### config.mk
export PLATFORM = ihp-sg13g2
export DESIGN_NAME = checker_trace_arbiter
export DESIGN_NICKNAME = d
export VERILOG_FILES = /design/src/rtl/checker_trace_arbiter.sv
export SDC_FILE = /design/constraint.sdc
export NUM_CORES = 1
export LEC_CHECK = 0
export ABC_AREA = 1
export BUFFER_PORTS_ARGS = -buffer_cell sg13g2_buf_2
export CAP_MARGIN = 25
export CORE_AREA = 25 25 145 237
export DETAILED_ROUTE_END_ITERATION = 6
export DIE_AREA = 0 0 170 262
export PLACE_DENSITY = 0.81
export SLEW_MARGIN = 20
export SYNTH_ARGS = -nofsm -noshare
export SYNTH_HDL_FRONTEND = slang
export SYNTH_SLANG_ARGS = --single-unit
### constraint.sdc
create_clock -name clk -period 2.21 [get_ports clk]
set_clock_uncertainty 0.1 [all_clocks]
set_input_delay 0.221 -clock clk [delete_from_list [all_inputs] [get_ports clk]]
set_output_delay 0.221 -clock clk [all_outputs]
set_load 0.01 [all_outputs]
### src/rtl/checker_trace_arbiter.sv
// checker_trace_arbiter
// Round-robin arbiter between the GRF and MEM trace producers. It latches one
// record per grant and streams it to the trace checker as ASCII, one character
// per cycle:
//   GRF: "^TTTT@PPPPPPPP: $RRR <= DDDDDDDD#"         (33 characters)
//   MEM: "^TTTT@PPPPPPPP: *AAAAAAAA <= DDDDDDDD#"     (38 characters)
// A single position counter (0..37) walks the record. The FSM state names the
// field that is currently being emitted.
module checker_trace_arbiter #(
  parameter logic [7:0] IDLE_CHAR  = 8'h00,
  parameter logic       FIRST_PRIO = 1'b0
) (
  input  logic        clk,
  input  logic        reset,
  input  logic        grf_valid,
  output logic        grf_ready,
  input  logic [15:0] grf_time,
  input  logic [31:0] grf_pc,
  input  logic [6:0]  grf_reg,
  input  logic [31:0] grf_data,
  input  logic        mem_valid,
  output logic        mem_ready,
  input  logic [15:0] mem_time,
  input  logic [31:0] mem_pc,
  input  logic [31:0] mem_addr,
  input  logic [31:0] mem_data,
  output logic [7:0]  char,
  output logic        char_valid,
  output logic        busy
);

  typedef enum logic [2:0] {
    S_IDLE, S_HDR, S_PC, S_SEP, S_DST, S_ASG, S_DAT, S_END
  } state_t;

  // Character positions that are common to both record kinds.
  localparam logic [5:0] P_HDR_LAST = 6'd4;
  localparam logic [5:0] P_PC       = 6'd5;
  localparam logic [5:0] P_PC_LAST  = 6'd13;
  localparam logic [5:0] P_SEP      = 6'd14;
  localparam logic [5:0] P_SEP_LAST = 6'd16;
  localparam logic [5:0] P_DST      = 6'd17;

  state_t      state_q, state_d;
  logic [5:0]  pos_q, pos_d;
  logic        ptr_q, ptr_d;     // 0: GRF wins a tie, 1: MEM wins a tie
  logic        sel_q, sel_d;     // kind of latched record, 0: GRF, 1: MEM

  logic [15:0] time_q;
  logic [31:0] pc_q;
  logic [31:0] dst_q;            // register number (GRF) or address (MEM)
  logic [31:0] data_q;

  logic        take_ok;
  logic        grant;
  logic [5:0]  dst_last, asg_base, asg_last, dat_base, dat_last;

  // Lowercase hex digit.
  function automatic logic [7:0] hex_char(input logic [3:0] n);
    return (n < 4'd10) ? (8'h30 + {4'h0, n}) : (8'h57 + {4'h0, n});
  endfunction

  // Nibble i of a 32-bit word, counting from the most significant nibble.
  function automatic logic [3:0] nib32(input logic [31:0] v, input logic [2:0] i);
    return 4'(v >> (5'd28 - {i, 2'b00}));
  endfunction

  // BCD digit i of the time field, most significant digit first.
  function automatic logic [3:0] bcd16(input logic [15:0] t, input logic [1:0] i);
    return 4'(t >> (4'd12 - {i, 2'b00}));
  endfunction

  // Decimal digit of a register number: 0 = hundreds, 1 = tens, 2 = units.
  function automatic logic [3:0] dec_digit(input logic [6:0] r, input logic [1:0] i);
    logic [3:0] d;
    case (i)
      2'd0:    d = 4'(r / 7'd100);
      2'd1:    d = 4'((r % 7'd100) / 7'd10);
      default: d = 4'(r % 7'd10);
    endcase
    return d;
  endfunction

  // The field boundaries after the separator depend on the record kind.
  assign dst_last = sel_q ? 6'd24 : 6'd19;
  assign asg_base = sel_q ? 6'd25 : 6'd20;
  assign asg_last = sel_q ? 6'd28 : 6'd23;
  assign dat_base = sel_q ? 6'd29 : 6'd24;
  assign dat_last = sel_q ? 6'd36 : 6'd31;

  // A grant is taken only when idle or while the closing '#' is on the wire.
  // Reset is included so that no ready is shown while reset is held.
  assign take_ok   = reset && ((state_q == S_IDLE) || (state_q == S_END));
  assign grf_ready = take_ok && grf_valid && (!mem_valid || !ptr_q);
  assign mem_ready = take_ok && mem_valid && (!grf_valid ||  ptr_q);
  assign grant     = grf_ready || mem_ready;

  // Control state: FSM, position counter, round-robin pointer, record kind.
  always_ff @(posedge clk or negedge reset) begin
    if (!reset) begin
      state_q <= S_IDLE;
      pos_q   <= 6'd0;
      ptr_q   <= FIRST_PRIO;
      sel_q   <= 1'b0;
    end else begin
      state_q <= state_d;
      pos_q   <= pos_d;
      ptr_q   <= ptr_d;
      sel_q   <= sel_d;
    end
  end

  // Record fields are captured from the granted producer on the grant edge.
  always_ff @(posedge clk) begin
    if (grf_ready) begin
      time_q <= grf_time;
      pc_q   <= grf_pc;
      dst_q  <= {25'd0, grf_reg};
      data_q <= grf_data;
    end else if (mem_ready) begin
      time_q <= mem_time;
      pc_q   <= mem_pc;
      dst_q  <= mem_addr;
      data_q <= mem_data;
    end
  end

  // Next state: step through the fields, and chain directly into a new record
  // from END when a grant is taken there.
  always_comb begin
    state_d = state_q;
    pos_d   = pos_q + 6'd1;
    ptr_d   = ptr_q;
    sel_d   = sel_q;
    if (grf_ready) begin
      ptr_d = 1'b1;
      sel_d = 1'b0;
    end else if (mem_ready) begin
      ptr_d = 1'b0;
      sel_d = 1'b1;
    end
    case (state_q)
      S_IDLE: begin
        pos_d = 6'd0;
        if (grant) state_d = S_HDR;
      end
      S_HDR: if (pos_q == P_HDR_LAST) state_d = S_PC;
      S_PC:  if (pos_q == P_PC_LAST)  state_d = S_SEP;
      S_SEP: if (pos_q == P_SEP_LAST) state_d = S_DST;
      S_DST: if (pos_q == dst_last)   state_d = S_ASG;
      S_ASG: if (pos_q == asg_last)   state_d = S_DAT;
      S_DAT: if (pos_q == dat_last)   state_d = S_END;
      S_END: begin
        pos_d   = 6'd0;
        state_d = grant ? S_HDR : S_IDLE;
      end
      default: begin
        pos_d   = 6'd0;
        state_d = S_IDLE;
      end
    endcase
  end

  // Output: the character for the current position of the latched record.
  always_comb begin
    char       = IDLE_CHAR;
    char_valid = 1'b1;
    busy       = 1'b1;
    case (state_q)
      S_HDR: begin
        if (pos_q == 6'd0) char = 8'h5e;  // '^'
        else char = 8'h30 + {4'h0, bcd16(time_q, 2'(pos_q - 6'd1))};
      end
      S_PC: begin
        if (pos_q == P_PC) char = 8'h40;  // '@'
        else char = hex_char(nib32(pc_q, 3'(pos_q - 6'd6)));
      end
      S_SEP: begin
        if (pos_q == P_SEP)           char = 8'h3a;  // ':'
        else if (pos_q == 6'd15)      char = 8'h20;  // ' '
        else                          char = sel_q ? 8'h2a : 8'h24;  // '*' / '$'
      end
      S_DST: begin
        if (sel_q) char = hex_char(nib32(dst_q, 3'(pos_q - P_DST)));
        else       char = 8'h30 + {4'h0, dec_digit(dst_q[6:0], 2'(pos_q - P_DST))};
      end
      S_ASG: begin
        case (2'(pos_q - asg_base))
          2'd1:    char = 8'h3c;  // '<'
          2'd2:    char = 8'h3d;  // '='
          default: char = 8'h20;  // ' '
        endcase
      end
      S_DAT: char = hex_char(nib32(data_q, 3'(pos_q - dat_base)));
      S_END: char = 8'h23;  // '#'
      default: begin
        char       = IDLE_CHAR;
        char_valid = 1'b0;
        busy       = 1'b0;
      end
    endcase
  end

endmodule
==> metrics.csv, run 1 <==
stage;metric;value;unit
run_status;status;finished, violations left;
run_status;failing checks;fanout limit, setup timing;
critical_path;critical-path maximum fanout;6;
timing;max-fanout violation count;1;
final_layout;Area growth, synth to finish;62.4;%
synth;Cells after Synth;974;
cts;CTS tree;built;
synth;syn avg cell area;13.6;um^2
synth;post-synthesis xor/xnor area fraction;0.987;%
placement;GP Congestion;0.591;
cts;Clock transition at path regs;0.02;ns
flow_run;max cap viols;0;
route;Routed Metal4 length;8.86;mm
global_routing;largest net degree at the start of global routing;17;
synth;multiplexer share of the synthesized area;0;%
route;Metal3 routed WL;20.6;mm
timing;Max Slew Vio Count;0;
route;Metal2 WL;25.9;mm
synth;synth top area cells;dfrbpq_1 (46%), nand2_1 (15%), nand3_1 (7.9%);
critical_path;worst endpoint data arrival time;2.19;ns
synth;synth warn;1;
critical_path;Setup CP Type;flop to output port;
placement;Placed Cells;1322;
final_layout;post-layout util;86.5;%
timing;RSZ-0062 raised after global routing;yes;
cts;total CTS buffers;49;
route;DRC;0;
floorplanning;Die Span X;170;um
synth;post-synthesis simple-gate area fraction;30.8;%
synth;Yosys cell types;31;
global_routing;first-pass GRT wire length;74.9;mm
critical_path;R2R depth;12;
timing;Sum Neg Setup Slack;-1.52;ns
placement;HPWL Detailed;29.7;mm
power_and_ir_drop;Power Dens Cells;660;nW/um^2
timing;crit path time final;2.51;ns
global_routing;initial antenna violation count;0;
global_routing;GRT overflow;0;
timing;Tcrit/Tclk final;114;%
hold_path;worst hold path class;primary input to flop;
critical_path;CP Capture Type;output port;
floorplanning;initial core utilization;53.3;%
route;Via density;6.59;
final_layout;fin cells;1628;
synth;largest family of logic cells by synthesized area;simple AND/OR/NAND/NOR gates;
timing;max_slew headroom;84.9;%
synth;Netlist Area Pre-Place;13200;um^2
floorplanning;die footprint;44500;um^2
global_routing;GRT Overall Usage;15.3;%
synth;Compound-Gate Fraction of Synth Area;14.3;%
critical_path;Startpoint Class;flop;
timing;Max Freq;0.399;GHz
synth;largest area contributor in the netlist;dfrbpq_1;
synth;most frequent cell after synthesis;nand2_1;
route;final wirelength;55.5;mm
global_routing;vias in the first global route;9651;
power_and_ir_drop;Total Power;14200;uW
route;DR vias;10700;
timing;hold violation count in the final report;0;
cts;buffers from clock root to sink, at most;3;
final_layout;n_diodes;0;
synth;Synth top cells by count;nand2_1 (266), dfrbpq_1 (123), nand3_1 (116), a22oi_1 (82), inv_1 (72);
synth;Seq/Total Area, Yosys;45.5;%
power_and_ir_drop;Lkg Pwr;0.456;uW
cts;root buffer cell;buf_8;
timing;Worst Tran Pin Value;0.378;ns
placement;DP Worst Slack;0.138;ns
route;First-pass DRT Iterations;5;
floorplanning;I/O pins;215;
floorplanning;num rows;55;
timing;Final Setup Violations;6;
final_layout;layout net count;1828;
route;1st-iter DRT viols;1612;
final_layout;share of layout cells above drive strength 1;22.3;%
cts;H-Tree Level Count;5;
floorplanning;tap cells;0;
route;post-route ant nets;0;
synth;Main synth FF type;dfrbpq_1;
synth;#FFs+latches synth;123;
critical_path;WP data required;1.89;ns
synth;top cell type's share of synthesized area;45.5;%
floorplanning;chip height;262;um
hold_path;worst hold path depth;5;
cts;TritonCTS Sinks;123;
route;Routed wire per std cell;34.1;um
timing;final setup margin;-0.299;ns
cts;worst-skew pair later-pin latency;0.36;ns
floorplanning;core area;24800;um^2
placement;I/O Buffers;213;
power_and_ir_drop;highest ir drop seen on vdd;15.2;mV
-- registers in the layout, indices dropped and copies added, names as in the netlist --
signal   flops
dst_q       32
sel_q        1
ptr_q        1
time_q      16
state_q      3
pos_q        6
data_q      32
pc_q        32
-- through the flow --
stage	area, um^2	hold slack, ns
floorplan	14000	0.177
global route	21500	0.0999
CTS	21200	0.00949
detailed placement	16000	0.190
finish	21500	0.0890
global placement	16000	0.191
-- cell usage in the layout, fill, tap and decap left out, types with 3 or more instances in the layout --
cell           count
nor2_2             8
nor3_1            10
buf_4              6
a22oi_1           82
o21ai_1           56
a21o_1             3
and2_1             6
a221oi_1           7
buf_8             39
dlygate4sd3_1    201
inv_1             71
a21oi_2            7
nor2_1            49
inv_2             13
buf_2            238
nor2b_1            4
dfrbpq_2           6
a21oi_1           31
nand2_1          256
nand2_2           25
buf_1            104
xnor2_1            8
buf_16            16
nand2b_1          16
dfrbpq_1         117
nand3_1          116
nand4_1            7
tiehi            112
nor4_1             4
-- worst paths after layout --
check / from / to / slack (ns)
worst min register to register: dst_q[15]$_SDFFE_PP0P_ / dst_q[15]$_SDFFE_PP0P_ / 0.21
worst min-delay path: mem_valid / sel_q$_DFFE_PN0P_ / 0.09
min in group asynchronous: reset / pos_q[2]$_DFF_PN0_ / 0.35
max in group asynchronous: reset / pos_q[1]$_DFF_PN0_ / 1.35
worst max register to register: state_q[1]$_DFFE_PN0P_ / data_q[3]$_DFFE_PP_ / 0.02
worst max-delay path: pos_q[1]$_DFF_PN0_ / char[6] / -0.30
-- critical path, cell delays in order, from the launching register on --
cell and delay [ns]:
dfrbpq_2 0.22, nor2_2 0.11, nor2_2 0.08, a22oi_1 0.11
buf_2 0.15, buf_2 0.11, a21oi_2 0.08, o21ai_1 0.08
o21ai_1 0.08, a22oi_1 0.18, nand2_2 0.10, buf_1 0.10
buf_1 0.07, buf_1 0.07, nand2b_1 0.05, nand3_1 0.11
buf_2 0.12
-- cell families after synthesis --
group	after synthesis
AO/OA/AOI/OAI	186
XOR/XNOR	9
buffers and inverters	147
flip-flops	123
other	2
AND/OR/NAND/NOR	507
-- report_power, final --
| group | internal (uW) | switching, uW |
|---|---|---|
| Combinational | 2570 | 3530 |
| Clock | 2150 | 952 |
| Sequential | 4430 | 555 |
-- final cells by class --
cell class	count	area, um^2
Fill cell	709	3350
Clock buffer	49	1500
Sequential cell	123	6040
Multi-Input combinational cell	702	6210
Inverter	81	475
Timing Repair Buffer	555	6420
Clock inverter	5	27.2
Tie cell	113	820
-- layer usage --
metal	global-route usage (%)	up-vias	part of all wire, %
Metal1	-	4567	-
Metal3	20.0	1101	37
Metal4	3.23	33	16
Metal2	40.6	5023	47
Metal5	0	-	0.34
-- timing repair --
item | 4_1_cts | 5_1_grt
hold endpoints to repair | 115 | 1
pin swaps | 10 | 21
hold buffers | 200 | 1
setup endpoints to repair | 6 | 40
setup buffers | 25 | 28
gates resized for setup | 33 | 33
Power figures use the tool's default switching activity.
==> run 2, diff against run 1 <==
- ABC_AREA: 1 -> default
- CORE_AREA: 25 25 145 237 -> 25 25 149 245
- DIE_AREA: 0 0 170 262 -> 0 0 174 270
- PLACE_DENSITY: 0.81 -> 0.82
==> metrics.csv, run 2 <==
stage;metric;value;unit
critical_path;critical-path maximum fanout;8;
route;1st-iter DRT viols;1745;
cts;buffers from clock root to sink, at most;3;
route;Metal3 routed WL;22.5;mm
final_layout;most frequent cells in the layout;buf_2 (244), nand2_1 (202), dlygate4sd3_1 (199);
final_layout;share of layout cells above drive strength 1;21.6;%
route;Metal2 WL;28.2;mm
timing;Sum Neg Setup Slack;-2.40;ns
route;final wirelength;69.4;mm
cts;TritonCTS Sinks;123;
cts;H-Tree Level Count;5;
hold_path;worst hold path class;primary input to flop;
cts;CTS tree;built;
cts;worst-skew pair later-pin latency;0.38;ns
critical_path;Buf/Inv on CP;5;
timing;crit path time final;2.78;ns
critical_path;Startpoint Class;flop;
synth;Cells after Synth;963;
global_routing;GRT overflow;0;
timing;max-fanout violation count;1;
timing;Max Slew Vio Count;0;
timing;RSZ-0062 raised after global routing;yes;
final_layout;largest registers;data_q x32, dst_q x32, pc_q x32;
synth;#FFs+latches synth;123;
floorplanning;core area;26600;um^2
floorplanning;tap cells;0;
synth;Synth top cells by count;nand2_1 (204), a22oi_1 (131), dfrbpq_1 (123), inv_1 (47), nor2_1 (42);
run_status;status;finished, violations left;
global_routing;first-pass GRT wire length;88.3;mm
final_layout;Multi-input gate area;7480;um^2
floorplanning;chip height;270;um
timing;max_slew headroom;87.8;%
route;Top Metal Used;Metal5;
route;Routed Metal4 length;18.1;mm
global_routing;initial antenna violation count;0;
cts;Clock transition at path regs;0.03;ns
placement;GP Congestion;0.581;
global_routing;vias in the first global route;10900;
critical_path;cell family with most CP delay;buffers and inverters;
timing;WHS;0.000441;ns
run_status;failing checks;DRC, fanout limit, setup timing;
timing;Max Freq;0.359;GHz
critical_path;worst endpoint data arrival time;2.46;ns
power_and_ir_drop;highest ir drop seen on vdd;22.2;mV
flow_run;max cap viols;0;
synth;synth top area cells;dfrbpq_1 (41%), nand2_1 (10%), a22oi_1 (9.6%);
final_layout;Seq. cell area;6030;um^2
route;Via density;7.67;
synth;Seq/Total Area, Yosys;40.7;%
synth;syn avg cell area;15.4;um^2
route;post-route ant nets;0;
synth;synth warn;1;
timing;Tcrit/Tclk final;126;%
power_and_ir_drop;Power Dens Cells;663;nW/um^2
critical_path;crit path cell chain;buf_16 > buf_16 > buf_1 > mux4_1 > inv_1 > a221oi_1 > xnor2_1 > a221oi_1 > nand3b_1 > buf_2;
critical_path;Setup CP Type;flop to output port;
final_layout;layout net count;1823;
power_and_ir_drop;Lkg Pwr;0.503;uW
timing;final setup margin;-0.573;ns
global_routing;GRT Overall Usage;17.1;%
floorplanning;Die Span X;174;um
cts;total CTS buffers;49;
synth;top cell type's share of synthesized area;40.7;%
synth;Yosys cell types;38;
placement;I/O Buffers;213;
floorplanning;initial core utilization;55.7;%
route;DRC;7;
synth;Netlist Area Pre-Place;14800;um^2
placement;HPWL Detailed;31.3;mm
critical_path;WP data required;1.89;ns
global_routing;largest net degree at the start of global routing;17;
route;DR vias;12400;
timing;Final Setup Violations;16;
timing;hold violation count in the final report;0;
synth;largest area contributor in the netlist;dfrbpq_1;
cts;root buffer cell;buf_8;
critical_path;CP Capture Type;output port;
synth;Main synth FF type;dfrbpq_1;
critical_path;max incr delay on CP;0.32;ns
final_layout;n_diodes;0;
final_layout;commonest non-fill, non-tap cell in the layout;buf_2;
floorplanning;I/O pins;215;
timing;Worst Tran Pin Value;0.307;ns
critical_path;crit path max-delay cell type;mux4_1;
synth;most frequent cell after synthesis;nand2_1;
final_layout;FILL cells;687;
floorplanning;die footprint;47000;um^2
route;First-pass DRT Iterations;7;
final_layout;Area growth, synth to finish;55.1;%
floorplanning;num rows;57;
placement;DP Worst Slack;0.131;ns
route;Routed wire per std cell;42.8;um
[run 2: cell type report]
type                    instances  area share [%]
multi-input cells             698            32.6
repair buffers                587            29.8
flip-flops and latches        123            26.3
clock buffers                  49            6.55
tie cells                     113            3.57
inverters                      48            1.18
clock inverters                 5           0.118
[run 2: timing repair]
action / CTS / global route
setup buffers: 14 / 17
hold endpoints to repair: 115 / 0
endpoints found under the setup margin: 6 / 62
gates resized for setup: 48 / 24
pin swaps: 16 / 23
hold buffers: 199 / 0
[run 2: tightest hold or removal path, cell delays in order]
cell	delay [ns]
buf_2	0.08
a22oi_1	0.10
inv_1	0.06
[run 2: per-stage QoR]
| stage | total power [uW] | area [um^2] | std cells | util, % |
|---|---|---|---|---|
| detailed placement | 9760 | 17600 | 1341 | 66.2 |
| floorplan | 8470 | 15600 | 1074 | - |
| global placement | 9630 | 17600 | 1339 | 66.2 |
| global route | 15600 | 23000 | 1623 | 86.4 |
| CTS | 13600 | 22800 | 1608 | 85.7 |
| finish | 15200 | 23000 | 1623 | 86.4 |
[run 2: kinds of logic after synthesis]
| family | synth area share [%] |
|---|---|
| DFF | 40.7 |
| muxes | 9.00 |
| AOI/OAI and AO/OA | 17.2 |
| other | 0.0981 |
| and+or+nand+nor | 22.1 |
| xor gates and xnor gates | 1.37 |
| buffers and inverters | 9.51 |
[run 2: final timing paths]
path                                        start                      to  slack (ns)  cells past startpoint
setup / recovery               pos_q[1]$_DFF_PN0_                 char[0]       -0.57                     10
min in group asynchronous                   reset       sel_q$_DFFE_PN0P_        0.34                      2
hold / removal                       mem_addr[10]  dst_q[10]$_SDFFE_PP0P_      0.0004                      3
max in group asynchronous                   reset  state_q[1]$_DFFE_PN0P_        1.31                      3
hold reg to reg                pc_q[12]$_DFFE_PP_      pc_q[12]$_DFFE_PP_        0.19                      2
setup reg to reg           state_q[2]$_DFFE_PN0P_     time_q[7]$_DFFE_PP_       -0.03                     11
[run 2: report_power, final]
group / total [uW] / switching, uW / internal, uW
logic: 6960 / 3970 / 2990
registers: 5110 / 712 / 4390
clock network: 3180 / 1020 / 2160
total: 15200 / 5700 / 9540
[run 2: metal layers]
| metal | GRT usage [%] | vias up |
|---|---|---|
| Metal1 | - | 4729 |
| Metal2 | 44.5 | 5717 |
| Metal3 | 19.0 | 1801 |
| Metal4 | 8.86 | 200 |
| Metal5 | 0 | - |
==> run 3, diff against run 2 <==
- SETUP_SLACK_MARGIN: default -> 0.2
==> metrics.csv, run 3 (same netlist as run 2, synthesis figures left out) <==
stage;metric;value;unit
hold_path;worst hold start;mem_time[15];
cts;H-Tree Level Count;5;
global_routing;largest net degree at the start of global routing;17;
route;Metal3 routed WL;23.0;mm
global_routing;first-pass GRT wire length;87.7;mm
route;DRC;0;
timing;final setup margin;-0.429;ns
route;Via density;7.47;
floorplanning;tap cells;0;
timing;Sum Neg Setup Slack;-1.83;ns
critical_path;CP Capture Type;output port;
critical_path;Worst R2R Start;state_q[1]$_DFFE_PN0P_;
final_layout;post-route cell area;23300;um^2
critical_path;crit path max-delay cell type;a221oi_1;
hold_path;Hold EP;time_q[15]$_DFFE_PP_;
run_status;failing checks;fanout limit, setup timing;
route;DR vias;12200;
timing;RSZ-0062 raised after global routing;yes;
route;post-route ant nets;0;
floorplanning;initial core utilization;55.7;%
cts;CTS tree;built;
floorplanning;num rows;57;
global_routing;GRT Overall Usage;16.8;%
cts;root buffer cell;buf_8;
final_layout;Area growth, synth to finish;57.0;%
timing;max-fanout violation count;1;
flow_run;max cap viols;0;
route;1st-iter DRT viols;1969;
critical_path;Setup CP Type;flop to output port;
critical_path;worst endpoint data arrival time;2.32;ns
timing;max_slew headroom;85.5;%
critical_path;r2r setup slk;0.11;ns
floorplanning;core area;26600;um^2
cts;Clock transition at path regs;0.03;ns
route;Routed Metal4 length;15.7;mm
placement;GP Congestion;0.581;
power_and_ir_drop;Total Power;15200;uW
power_and_ir_drop;highest ir drop seen on vdd;18.6;mV
timing;hold violation count in the final report;0;
timing;Max Freq;0.379;GHz
final_layout;largest registers;data_q x32, dst_q x32, pc_q x32;
hold_path;worst hold path class;primary input to flop;
timing;Final Setup Violations;6;
timing;Worst Tran Pin Value;0.363;ns
floorplanning;Die Span X;174;um
floorplanning;die footprint;47000;um^2
timing;Tcrit/Tclk final;119;%
cts;TritonCTS Sinks;123;
critical_path;reg2reg end;pc_q[25]$_DFFE_PP_;
final_layout;commonest non-fill, non-tap cell in the layout;buf_2;
cts;worst-skew pair later-pin latency;0.37;ns
floorplanning;I/O pins;215;
placement;I/O Buffers;213;
cts;buffers from clock root to sink, at most;3;
critical_path;cell family with most CP delay;compound AO/OA/AOI/OAI gates;
cts;total CTS buffers;49;
critical_path;WP data required;1.89;ns
power_and_ir_drop;Lkg Pwr;0.505;uW
final_layout;FILL cells;615;
critical_path;Buf/Inv on CP;5;
final_layout;post-layout util;87.5;%
route;Routed wire per std cell;41.6;um
power_and_ir_drop;Power Dens Cells;653;nW/um^2
critical_path;crit path cell chain;buf_16 > buf_16 > buf_1 > mux4_1 > inv_1 > a221oi_1 > xnor2_1 > a221oi_1 > nand3b_1 > buf_2;
hold_path;worst hold path depth;3;
global_routing;initial antenna violation count;0;
final_layout;share of layout cells above drive strength 1;21.5;%
critical_path;max incr delay on CP;0.33;ns
final_layout;n_diodes;0;
global_routing;vias in the first global route;10900;
timing;crit path time final;2.64;ns
timing;Max Slew Vio Count;0;
floorplanning;chip height;270;um
route;Metal2 WL;28.9;mm
critical_path;Startpoint Class;flop;
placement;dpl cell area;17600;um^2
placement;HPWL Detailed;31.3;mm
route;final wirelength;68.0;mm
final_layout;layout net count;1835;
global_routing;GRT overflow;0;
critical_path;critical-path maximum fanout;8;
critical_path;R2R depth;10;
run_status;status;finished, violations left;
final_layout;most frequent cells in the layout;buf_2 (236), nand2_1 (201), dlygate4sd3_1 (200);
route;First-pass DRT Iterations;5;
==> run 3: changes by cell type in the layout (fill, tap and decap cells not counted) <==
cell           change
buf_8              +2
buf_2              -8
inv_1              +1
buf_1             +12
nor2b_2            +2
dlygate4sd3_1      +1
inv_2              -1
nand2_1            -1
buf_4              +1
buf_16             +4
nand2_2            +1
nor2b_1            -2
==> run 3: worst min-delay path, cell delays in order <==
cell	delay, ns
buf_2	0.06
a22oi_1	0.10
nand2_1	0.06
==> run 3: how the worst max path moves through the flow <==
stage,slack (ns),start,end,cells past startpoint
CTS,-0.14,pos_q[1]$_DFF_PN0_,char[0],10
detailed placement,0.13,pos_q[1]$_DFF_PN0_,char[1],12
floorplan,0.51,pos_q[1]$_DFF_PN0_,char[0],8
global route,-0.46,pos_q[1]$_DFF_PN0_,char[0],10
finish,-0.43,pos_q[1]$_DFF_PN0_,char[0],10
global placement,0.18,pos_q[1]$_DFF_PN0_,char[1],12
==> run 3: through the flow <==
step,cells,hold slack (ns),setup slack (ns)
6_report,1635,0.0351,-0.429
3_3_place_gp,1339,0.172,0.183
5_1_grt,1635,0.0235,-0.459
3_5_place_dp,1341,0.175,0.131
2_1_floorplan,1074,0.158,0.506
4_1_cts,1608,0.000249,-0.135
==> run 3: power breakdown <==
part           internal [uW]  switching [uW]  total, uW
clock network           2150            1020       3180
logic                   3080            3860       6940
registers               4390             664       5060
total                   9630            5550      15200
==> run 3: metal layers <==
layer   vias up  track usage, %  share of wire [%]
Metal1     4759               -                  -
Metal2     5701            44.3                 43
Metal3     1653            19.9                 34
Metal4      108            6.87                 23
Metal5        -               0               0.53
==> run 3: final cells by class <==
type | instances | area (um^2) | share of cell area (%)
multi-input cells | 698 | 7490 | 32.2
repair buffers | 599 | 7110 | 30.6
flip-flops and latches | 123 | 6030 | 25.9
clock buffers | 49 | 1500 | 6.47
tie cells | 113 | 820 | 3.53
inverters | 48 | 269 | 1.15
clock inverters | 5 | 27.2 | 0.117
==> run 3: what timing repair did <==
action / CTS / global route
pin swaps: 19 / 25
hold endpoints to repair: 115 / 1
endpoints found under the setup margin: 6 / 61
gates resized for setup: 48 / 41
hold buffers: 199 / 1
setup buffers: 14 / 26
